$ cat config.mk
export PLATFORM = asap7
export DESIGN_NAME = demux_serializer_flat
export DESIGN_NICKNAME = d
export VERILOG_FILES = /design/src/rtl/demux_serializer_if.sv /design/src/rtl/demux_serializer.sv /design/src/flat_wrapper.sv
export SDC_FILE = /design/constraint.sdc
export NUM_CORES = 1
export LEC_CHECK = 0
export BUFFER_PORTS_ARGS = -buffer_cell BUFx2_ASAP7_75t_R
export CAP_MARGIN = 20
export CORE_UTILIZATION = 45
export CORNER = TC
export CTS_CLUSTER_DIAMETER = 50
export DETAILED_ROUTE_END_ITERATION = 7
export PLACE_DENSITY = 0.75
export SLEW_MARGIN = 15
export SYNTH_ARGS = -nofsm -noshare
export SYNTH_HDL_FRONTEND = slang
export SYNTH_SLANG_ARGS = --single-unit
$ cat constraint.sdc
# times in ps, capacitances in fF
create_clock -name clk -period 350 [get_ports clk]
set_clock_uncertainty 20 [all_clocks]
set_input_delay 87.5 -clock clk [delete_from_list [all_inputs] [get_ports clk]]
set_output_delay 87.5 -clock clk [all_outputs]
set_load 3 [all_outputs]
$ cat src/rtl/demux_serializer_if.sv
// Word-in / serial-out bundle between an upstream word source and demux_serializer.
interface demux_serializer_if #(
  parameter int WIDTH = 8
);
  logic             in_valid;
  logic             in_ready;
  logic [WIDTH-1:0] in_data;
  logic [1:0]       in_dest;
  logic [1:0]       sel;
  logic             d;
  logic             frame;
  logic             done;

  modport master (
    output in_valid, in_data, in_dest,
    input  in_ready, sel, d, frame, done
  );

  modport slave (
    input  in_valid, in_data, in_dest,
    output in_ready, sel, d, frame, done
  );
endinterface

$ cat src/rtl/demux_serializer.sv
// Serialises accepted words LSB-first onto the 1:4 demux data bit, holding the
// destination on sel for the whole frame and forcing d low between frames.
module demux_serializer #(
  parameter int WIDTH = 8,
  parameter int GAP   = 1
) (
  input  logic           clk,
  input  logic           rst,
  demux_serializer_if.slave bus
);
  localparam int CW = $clog2(WIDTH);
  localparam logic [CW-1:0] LAST     = CW'(WIDTH - 1);
  localparam logic [CW-1:0] PENULT   = CW'(WIDTH - 2);
  localparam logic [3:0]    GAP_LAST = 4'((GAP > 0) ? GAP - 1 : 0);

  typedef enum logic [1:0] {
    ST_IDLE,
    ST_SHIFT,
    ST_GAP
  } state_t;

  state_t           state;
  logic [WIDTH-1:0] shreg;
  logic [CW-1:0]    bitcnt;
  logic [3:0]       gapcnt;

  // bit 0 of shreg is already on d by the time it would be read
  logic unused_lsb;
  assign unused_lsb = shreg[0];

  assign bus.in_ready = (state == ST_IDLE) && !rst;

  always_ff @(posedge clk) begin
    if (rst) begin
      state     <= ST_IDLE;
      shreg     <= '0;
      bitcnt    <= '0;
      gapcnt    <= '0;
      bus.sel   <= '0;
      bus.d     <= 1'b0;
      bus.frame <= 1'b0;
      bus.done  <= 1'b0;
    end else begin
      unique case (state)
        ST_IDLE: begin
          if (bus.in_valid) begin
            shreg     <= bus.in_data;
            bus.sel   <= bus.in_dest;
            bitcnt    <= '0;
            bus.frame <= 1'b1;
            bus.d     <= bus.in_data[0];
            state     <= ST_SHIFT;
          end
        end
        ST_SHIFT: begin
          if (bitcnt == LAST) begin
            bus.frame <= 1'b0;
            bus.d     <= 1'b0;
            bus.done  <= 1'b0;
            gapcnt    <= '0;
            state     <= (GAP > 0) ? ST_GAP : ST_IDLE;
          end else begin
            // done is registered, so it is raised on the edge that loads the last bit
            shreg    <= shreg >> 1;
            bus.d    <= shreg[1];
            bitcnt   <= bitcnt + 1'b1;
            bus.done <= (bitcnt == PENULT);
          end
        end
        ST_GAP: begin
          if (gapcnt == GAP_LAST) begin
            gapcnt <= '0;
            state  <= ST_IDLE;
          end else begin
            gapcnt <= gapcnt + 1'b1;
          end
        end
        default: state <= ST_IDLE;
      endcase
    end
  end
endmodule

$ cat src/flat_wrapper.sv
// flat-port wrapper written by rule: the top's interface ports become plain ports
module demux_serializer_flat 
#(
  parameter int WIDTH = 8,
  parameter int GAP   = 1
)
  (clk, rst, bus_in_valid, bus_in_data, bus_in_dest, bus_in_ready, bus_sel, bus_d, bus_frame, bus_done);
  demux_serializer_if #(.WIDTH(WIDTH)) bus_i ();
  input  logic clk;
  input  logic rst;
  input wire logic [$bits(bus_i.in_valid)-1:0] bus_in_valid;
  input wire logic [$bits(bus_i.in_data)-1:0] bus_in_data;
  input wire logic [$bits(bus_i.in_dest)-1:0] bus_in_dest;
  output wire logic [$bits(bus_i.in_ready)-1:0] bus_in_ready;
  output wire logic [$bits(bus_i.sel)-1:0] bus_sel;
  output wire logic [$bits(bus_i.d)-1:0] bus_d;
  output wire logic [$bits(bus_i.frame)-1:0] bus_frame;
  output wire logic [$bits(bus_i.done)-1:0] bus_done;
  assign bus_i.in_valid = bus_in_valid;
  assign bus_i.in_data = bus_in_data;
  assign bus_i.in_dest = bus_in_dest;
  assign bus_in_ready = bus_i.in_ready;
  assign bus_sel = bus_i.sel;
  assign bus_d = bus_i.d;
  assign bus_frame = bus_i.frame;
  assign bus_done = bus_i.done;
  demux_serializer #(.WIDTH(WIDTH), .GAP(GAP)) u_core (.clk(clk), .rst(rst), .bus(bus_i));
endmodule
==> results.sh, run 1 <==
export IMPL_cts_sinks=21
export IMPL_r2r_cells=4
export IMPL_netSwitchingFraction=0.2531
export IMPL_detail_route_wirelength_um=269
export IMPL_gr_total_overflow=0
export IMPL_cts_setup_buffers=0
export IMPL_synth_cell_types=24
export IMPL_tightest_slew_ps=122.8
export IMPL_finalNonFillerCells=187
export IMPL_seqPwrFrac=0.532
export IMPL_required_ps=243
export IMPL_cts_tree="done"
export IMPL_power_switching_uw=36.84
export IMPL_crit_start="u_core.state[1]$_SDFFE_PP0P_"
export IMPL_cts_hold_fix_buffers=0
export IMPL_synth_top_cell_area_share=0.3900
export IMPL_synth_top_cell_by_area="DFFHQNx1"
export IMPL_cp_end_kind="primary output"
export IMPL_reg2reg_slack_ps=58
export IMPL_drtPass1Iterations=3
export IMPL_num_vias=1106
export IMPL_track_usage=0.05591
export IMPL_clkPwrFrac=0.297
export IMPL_yosysSeqAreaShare=0.3900
export IMPL_drc=0
export IMPL_coreArea_um2=33.07
export IMPL_ir_drop_v=0.004557
export IMPL_rows=21
export IMPL_leakage_nw=15.40
export IMPL_syn_nets=139
export IMPL_yosys_register_bits=21
export IMPL_wire_per_inst_um=1.439
export IMPL_reg2reg_from="u_core.state[0]$_SDFFE_PP0P_"
export IMPL_synth_area_um2=15.70
export IMPL_placed_cells=183
export IMPL_port_buffers=18
export IMPL_grt_pass1_vias=1088
export IMPL_period_needed_ps=317.0
export IMPL_h_tree_depth=1
export IMPL_finalSetupTns_ps=0
export IMPL_n_antenna_cell=0
export IMPL_critPathKind="flip-flop to primary output"
export IMPL_final_fill_count=196
export IMPL_p_int_uw=108.7
export IMPL_arrival_ps=209
export IMPL_clock_latency_ps=48
export IMPL_start_kind="flip-flop"
export IMPL_cap_violations=0
export IMPL_powerDensity_nw_per_um2=8013
export IMPL_syn_avg_cell_area_um2=0.1246
export IMPL_gp_congestion=0.4737
export IMPL_die_h_um=7.907
export IMPL_grt_max_degree=19
export IMPL_status="finished clean"
export IMPL_area_delta_synth_final_pct=15.69
export IMPL_ios=19
export IMPL_yosys_warnings=1
export IMPL_final_hold_viol_count=0
export IMPL_ant_nets=0
export IMPL_cp_endpoint="bus_in_ready"
export IMPL_die_x_um=7.907
export IMPL_max_freq_mhz=3155
export IMPL_grt_pass1_wl_um=441
export IMPL_whs_ps=31.42
export IMPL_synthTopCellsByArea="DFFHQNx1, OA211x2, AO21x1, OA21x2, NAND2x1"
export IMPL_r2r_end="u_core.gapcnt[3]$_SDFFE_PP0P_"
export IMPL_numCtsBuffers=3
export IMPL_power_frac_comb=0.172
export IMPL_setup_violations=0
export IMPL_path_clk_slew_ps=38
export IMPL_rsz0062_at_grt="no"
export IMPL_fin_crit_sh=0.9057
export IMPL_nets=159
export IMPL_clockBufferDepth=2
export IMPL_synthCells=126
export IMPL_drt_first_iter_violations=26
export IMPL_cts_resized=0
export IMPL_viasPerCell=5.914
export IMPL_cp_max_fo=9
export IMPL_start_util=0.4749
export IMPL_die_area_um2=62.52
export IMPL_report_final_slew_viol_count=0
export IMPL_max_slew_margin=0.6164
export IMPL_drive_above_1_share=0.3517
export IMPL_cts_root_buf="BUFx2"
export IMPL_dpl_hpwl_um=203.6
export IMPL_min_path_type="input pin to flip-flop"
==> how the worst min path moves through the flow <==
stage	startpoint	endpoint	slack (ps)	depth (start not counted)
floorplan	u_core.bus.done$_SDFFE_PP0P_	u_core.bus.done$_SDFFE_PP0P_	44	2
global route	rst	u_core.bus.done$_SDFFE_PP0P_	30	2
detailed placement	u_core.bus.done$_SDFFE_PP0P_	u_core.bus.done$_SDFFE_PP0P_	47	2
CTS	rst	u_core.bus.done$_SDFFE_PP0P_	31	2
finish	rst	u_core.bus.done$_SDFFE_PP0P_	31	2
global placement	u_core.bus.done$_SDFFE_PP0P_	u_core.bus.done$_SDFFE_PP0P_	47	2
==> worst max-delay path, stage by stage, from the launching register on <==
cell and delay, ps:
DFFHQNx1 96, AND3x1 40, BUFx2 24
==> metal layers <==
| layer | vias to the layer above | global-route usage | wire length (um) |
|---|---|---|---|
| M1 | 469 | - | - |
| M2 | 570 | 0.1252 | 116 |
| M3 | 53 | 0.1110 | 122 |
| M4 | 14 | 0.01860 | 22 |
| M5 | 0 | 0.01857 | 8 |
| M6 | 0 | 0 | 0 |
| M7 | - | 0 | 0 |
==> cells in the final DEF, fill, tap and decap left out <==
master	instances
NAND2x1	10
AND2x2	3
BUFx3	5
INVx4	1
AND4x1	5
INVx1	17
BUFx10	1
OA211x2	9
BUFx2	21
OR3x1	4
OR5x1	1
AO221x1	1
OA21x2	9
AND3x1	9
AO21x1	11
NOR2x1	7
OR4x1	1
DFFHQNx1	21
AND2x4	1
AOI21x1	2
OAI21x1	3
AO32x1	2
XOR2x2	1
==> sequential cells by signal, summed over array words and instances, names as in the netlist <==
signal / count
u_core.bus.d: 1
u_core.bitcnt: 3
u_core.bus.sel: 2
u_core.gapcnt: 4
u_core.state: 2
u_core.bus.done: 1
u_core.shreg: 7
u_core.bus.frame: 1
==> synth_stat cells <==
| cell type | count |
|---|---|
| NAND2x1 | 10 |
| DFFHQNx1 | 21 |
| OA21x2 | 9 |
| AO221x1 | 1 |
| OR3x1 | 4 |
| AO21x1 | 11 |
| INVx4 | 1 |
| BUFx12f | 1 |
| NOR2x1 | 7 |
| AOI21x1 | 2 |
| AND3x1 | 9 |
| AO32x1 | 2 |
| OR4x1 | 1 |
| AND2x2 | 3 |
| XOR2x2 | 1 |
| AND4x1 | 5 |
| OA211x2 | 9 |
| BUFx6f | 2 |
| OAI21x1 | 3 |
| BUFx2 | 4 |
| AND2x4 | 1 |
| BUFx3 | 1 |
| OR5x1 | 1 |
| INVx1 | 17 |
==> cells by family (layout without fill, tap and decap cells) <==
| logic type | Yosys count | after routing | synth area share |
|---|---|---|---|
| buf+inv | 26 | 45 | 0.1123 |
| xor+xnor | 1 | 1 | 0.01021 |
| simple gates | 41 | 41 | 0.2396 |
| compound gates | 37 | 37 | 0.2479 |
| flops | 21 | 21 | 0.3900 |
==> through the flow <==
step	utilization	total power [mW]	setup WS [ps]	cell area, um2
final	0.5494	0.1456	33.01	18.17
after global routing	0.5494	0.1495	26.56	18.17
after CTS	0.5494	0.1464	33.10	18.17
after detailed placement	0.5366	0.1056	54.23	17.74
after global placement	0.5366	0.1053	57.78	17.74
after floorplan	-	0.1008	58.88	15.70
==> final cells by class <==
type	count	area, um2	share of cell area
repair buffers	23	1.750	0.09631
flip-flops and latches	21	6.124	0.3371
well taps	42	1.225	0.06742
inverters	18	0.8311	0.04575
multi-input cells	79	7.815	0.4302
clock buffers	4	0.4228	0.02327
==> power by group through the flow <==
stage,clock network [mW],logic [mW],registers [mW]
3_5_place_dp,0,0.0251,0.0805
6_report,0.0432,0.0250,0.0774
5_1_grt,0.0458,0.0262,0.0775
2_1_floorplan,0,0.0210,0.0799
4_1_cts,0.0439,0.0251,0.0774
3_3_place_gp,0,0.0248,0.0805
No activity file was read; power rests on OpenSTA's default activity.
==> inputs of run 2 (changes only) <==
- CTS_CLUSTER_SIZE: default -> 12
- RECOVER_POWER: default -> 100
- SLEW_MARGIN: 15 -> default
==> run 2 against run 1 <==
- cell count unchanged
- sequential cell count unchanged
- critical path depth unchanged
- first-iteration DRC count increased by 15%
- fmax about the same
- hold slack improved by 0.24 ps
- critical endpoint unchanged
==> results.sh, run 2 (same netlist as run 1, synthesis figures left out) <==
export IMPL_clockBufferDepth=2
export IMPL_multi_input_area_um2=7.815
export IMPL_num_vias=1103
export IMPL_worst_slack_ps=33.06
export IMPL_die_h_um=7.907
export IMPL_rows=21
export IMPL_fin_crit_sh=0.9056
export IMPL_final_common_cell="BUFx2"
export IMPL_leakage_nw=15.32
export IMPL_port_buffers=18
export IMPL_crit_chain="AND3x1, BUFx2"
export IMPL_hold_path_startpoint="rst"
export IMPL_grt_max_degree=19
export IMPL_final_fill_count=196
export IMPL_area_delta_synth_final_pct=15.50
export IMPL_largest_register="u_core.shreg"
export IMPL_rsz0062_at_grt="no"
export IMPL_track_usage=0.05591
export IMPL_wl_m4_um=20
export IMPL_n_antenna_cell=0
export IMPL_cts_tree="done"
export IMPL_wire_per_inst_um=1.439
export IMPL_drive_above_1_share=0.3517
export IMPL_reg_top3="u_core.shreg: 7 flops, u_core.gapcnt: 4 flops, u_core.bitcnt: 3 flops"
export IMPL_final_cell_mix="BUFx2, DFFHQNx1, INVx1"
export IMPL_gr_total_overflow=0
export IMPL_reg2reg_from="u_core.state[0]$_SDFFE_PP0P_"
export IMPL_h_tree_depth=1
export IMPL_clock_latency_ps=48
export IMPL_setup_violations=0
export IMPL_max_slew_margin=0.6207
export IMPL_worstHoldPathCells=2
export IMPL_grt_pass1_vias=1088
export IMPL_start_kind="flip-flop"
export IMPL_slowest_stage="DFFHQNx1"
export IMPL_report_final_slew_viol_count=0
export IMPL_cts_setup_buffers=0
export IMPL_ir_drop_v=0.004560
export IMPL_wl_m2_um=116
export IMPL_drt_first_iter_violations=30
export IMPL_dp_slack_ps=54.23
export IMPL_coreArea_um2=33.07
export IMPL_critPathKind="flip-flop to primary output"
export IMPL_placed_cells=183
export IMPL_reg2reg_slack_ps=59
export IMPL_gp_congestion=0.4737
export IMPL_viasPerCell=5.898
export IMPL_status="finished clean"
export IMPL_crit_buf_inv=1
export IMPL_critPathMaxStageDelay_ps=96
export IMPL_cp_max_fo=9
export IMPL_detail_route_wirelength_um=269
export IMPL_max_freq_mhz=3155
export IMPL_drtPass1Iterations=3
export IMPL_required_ps=243
export IMPL_min_to="u_core.bus.done$_SDFFE_PP0P_"
export IMPL_die_x_um=7.907
export IMPL_cp_end_kind="primary output"
export IMPL_dpl_hpwl_um=203.6
export IMPL_finalSetupTns_ps=0
export IMPL_cts_resized=0
export IMPL_wl_m3_um=124
export IMPL_ios=19
export IMPL_cap_violations=0
export IMPL_numCtsBuffers=3
export IMPL_powerDensity_nw_per_um2=8016
export IMPL_r2r_end="u_core.gapcnt[3]$_SDFFE_PP0P_"
export IMPL_nets=159
export IMPL_arrival_ps=209
export IMPL_cts_sinks=21
export IMPL_die_area_um2=62.52
export IMPL_finalNonFillerCells=187
export IMPL_path_clk_slew_ps=38
export IMPL_postLayoutCoreUtil=0.5485
export IMPL_ant_nets=0
export IMPL_grt_pass1_wl_um=441
export IMPL_largest_reg_flops=7
export IMPL_period_needed_ps=316.9
export IMPL_cts_hold_fix_buffers=0
export IMPL_r2r_cells=4
export IMPL_cts_root_buf="BUFx2"
export IMPL_critPathTopFamily="flip-flops"
export IMPL_seq_area_um2=6.124
export IMPL_drc=0
export IMPL_tightest_slew_ps=121.4
export IMPL_start_util=0.4749
export IMPL_min_path_type="input pin to flip-flop"
export IMPL_final_hold_viol_count=0
## run 2: cell types whose count changed in the layout (fill, tap and decap cells not counted)
cell | previous run | this run
BUFx2 | 21 | 23
BUFx3 | 5 | 3
## run 2: cell type report
class                   count  share of cell area
well taps                  42             0.06752
inverters                  18             0.04582
multi-input cells          79              0.4309
repair buffers             23             0.09486
flip-flops and latches     21              0.3376
clock buffers               4             0.02331
## run 2: how the worst max path moves through the flow
stage / end / cells after the start / slack [ps] / start
2_1_floorplan: bus_in_ready / 3 / 59 / rst
3_3_place_gp: u_core.shreg[7]$_SDFFE_PP0P_ / 5 / 58 / bus_in_valid
3_5_place_dp: u_core.shreg[7]$_SDFFE_PP0P_ / 5 / 54 / bus_in_valid
4_1_cts: bus_in_ready / 2 / 33 / u_core.state[1]$_SDFFE_PP0P_
5_1_grt: bus_in_ready / 2 / 27 / u_core.state[1]$_SDFFE_PP0P_
6_report: bus_in_ready / 2 / 33 / u_core.state[1]$_SDFFE_PP0P_
## run 2: metal layers
layer	vias up	global-route usage	part of all wire
M1	469	-	-
M2	576	0.1252	0.43
M3	46	0.1110	0.46
M4	12	0.01860	0.074
M5	0	0.01857	0.030
M6	0	0	0
M7	-	0	0
## run 2: where the power goes
part	internal [mW]	switching [mW]	leakage [nW]
sequential	0.0747	0.00269	4.70
combinational	0.0130	0.0118	10.1
clock	0.0208	0.0224	0.512
total	0.109	0.0368	15.3
## run 2: per-stage QoR
step	power [mW]	area, um2	hold WS [ps]
final	0.1454	18.14	31.67
after global routing	0.1493	18.14	29.81
after CTS	0.1464	18.17	30.84
after detailed placement	0.1056	17.74	46.64
after global placement	0.1053	17.74	46.60
after floorplan	0.1008	15.70	43.67
==> inputs of run 3 (changes only) <==
- CELL_PAD_IN_SITES_DETAIL_PLACEMENT: default -> 1
- CELL_PAD_IN_SITES_GLOBAL_PLACEMENT: default -> 1
- PLACE_DENSITY: 0.75 -> 0.9
==> run 3 against run 2 <==
- total power shrank 7.0%
- setup slack worse by 13 ps
- cell area down 0.88%
- register-to-register slack better by 12 ps
- critical path depth rose by 1
- sequential cell count is the same
- core utilization decreased by 0.49 points
- combinational power about the same
- cell count unchanged
- routed wire length is 3.3% higher
==> results.sh, run 3 (same netlist as run 1, synthesis figures left out) <==
export IMPL_cts_sinks=21
export IMPL_reg2reg_from="u_core.state[0]$_SDFFE_PP0P_"
export IMPL_ant_nets=0
export IMPL_netSwitchingFraction=0.2648
export IMPL_gp_congestion=0.4791
export IMPL_leakage_nw=14.97
export IMPL_gr_total_overflow=0
export IMPL_final_cell_mix="BUFx2, DFFHQNx1, INVx1"
export IMPL_detail_route_wirelength_um=278
export IMPL_reg_top3="u_core.shreg: 7 flops, u_core.gapcnt: 4 flops, u_core.bitcnt: 3 flops"
export IMPL_powerDensity_nw_per_um2=7519
export IMPL_wire_per_inst_um=1.487
export IMPL_rows=21
export IMPL_die_x_um=7.907
export IMPL_largest_reg_flops=7
export IMPL_n_antenna_cell=0
export IMPL_ios=19
export IMPL_clock_latency_ps=47
export IMPL_crit_start="u_core.state[0]$_SDFFE_PP0P_"
export IMPL_final_hold_viol_count=0
export IMPL_num_vias=1154
export IMPL_nets=159
export IMPL_cts_setup_buffers=0
export IMPL_finalSetupTns_ps=0
export IMPL_h_tree_depth=1
export IMPL_cts_tree="done"
export IMPL_rsz0062_at_grt="no"
export IMPL_grt_pass1_wl_um=467
export IMPL_drt_first_iter_violations=47
export IMPL_port_buffers=18
export IMPL_start_kind="flip-flop"
export IMPL_power_frac_comb=0.185
export IMPL_p_int_uw=99.36
export IMPL_fin_area_um2=17.98
export IMPL_dpl_cell_area_um2=17.74
export IMPL_required_ps=243
export IMPL_seqPwrFrac=0.572
export IMPL_cts_hold_fix_buffers=0
export IMPL_hold_path_startpoint="rst"
export IMPL_drc=0
export IMPL_setup_violations=0
export IMPL_multi_input_area_um2=7.815
export IMPL_period_needed_ps=329.5
export IMPL_die_area_um2=62.52
export IMPL_cts_resized=0
export IMPL_min_path_type="input pin to flip-flop"
export IMPL_dpl_hpwl_um=217.6
export IMPL_clockBufferDepth=2
export IMPL_cp_max_fo=8
export IMPL_cp_end_kind="primary output"
export IMPL_max_freq_mhz=3035
export IMPL_area_delta_synth_final_pct=14.48
export IMPL_report_final_slew_viol_count=0
export IMPL_ir_drop_v=0.004517
export IMPL_drtPass1Iterations=2
export IMPL_power_switching_uw=35.79
export IMPL_fin_crit_sh=0.9413
export IMPL_cap_violations=0
export IMPL_start_util=0.4749
export IMPL_max_slew_margin=0.6194
export IMPL_path_clk_slew_ps=34
export IMPL_viasPerCell=6.171
export IMPL_die_h_um=7.907
export IMPL_track_usage=0.05892
export IMPL_cts_root_buf="BUFx2"
export IMPL_tightest_slew_ps=121.8
export IMPL_seq_area_um2=6.124
export IMPL_grt_pass1_vias=1107
export IMPL_largest_register="u_core.shreg"
export IMPL_arrival_ps=222
export IMPL_drive_above_1_share=0.3517
export IMPL_clkPwrFrac=0.242
export IMPL_numCtsBuffers=3
export IMPL_status="finished clean"
export IMPL_final_fill_count=250
export IMPL_final_common_cell="BUFx2"
export IMPL_critPathKind="flip-flop to primary output"
export IMPL_coreArea_um2=33.07
export IMPL_grt_max_degree=19
run 3: changes by cell type in the layout (fill, tap and decap cells not counted):
cell / change
BUFx2: +3
BUFx3: -2
BUFx10: -1
run 3: routing by layer:
metal	GRT usage	wire, um	vias up	share of wire
M4	0.02066	22	9	0.079
M6	0	0	0	0
M5	0.01571	9	0	0.032
M2	0.1302	110	626	0.40
M7	0	0	-	0
M1	-	-	469	-
M3	0.1205	135	50	0.49
run 3: through the flow:
stage	total power, mW	hold WS [ps]	std cells	setup WS [ps]	util
after CTS	0.1365	33.28	187	23.89	0.5454
final	0.1352	34.81	187	20.55	0.5437
after detailed placement	0.1060	47.36	183	55.29	0.5366
after global routing	0.1391	33.20	187	12.13	0.5437
after floorplan	0.1008	43.67	126	58.88	-
after global placement	0.1053	46.29	183	57.61	0.5366
run 3: path summary, 6_finish.rpt:
path                                                      end  slack [ps]  cells past startpoint
worst max-delay path                             bus_in_ready          21                      3
worst min-delay path             u_core.bus.done$_SDFFE_PP0P_          35                      2
worst max register to register  u_core.gapcnt[3]$_SDFFE_PP0P_          71                      4
worst min register to register   u_core.bus.done$_SDFFE_PP0P_          46                      2
run 3: cell type report:
| type | instances | area share |
|---|---|---|
| Tap cell | 42 | 0.06813 |
| Inverter | 18 | 0.04623 |
| Sequential cell | 21 | 0.3406 |
| Timing Repair Buffer | 23 | 0.09408 |
| Multi-Input combinational cell | 79 | 0.4347 |
| Clock buffer | 4 | 0.01622 |
run 3: critical path, cell delays in order (launching register included):
cell and delay, ps:
DFFHQNx1 84, BUFx2 40, AND3x1 28, BUFx2 24
run 3: power by group through the flow:
stage          clock network (mW)  logic (mW)  registers, mW
2_1_floorplan                   0      0.0210         0.0799
3_3_place_gp                    0      0.0249         0.0804
3_5_place_dp                    0      0.0255         0.0805
4_1_cts                    0.0335      0.0256         0.0774
5_1_grt                    0.0351      0.0265         0.0775
6_report                   0.0327      0.0251         0.0774
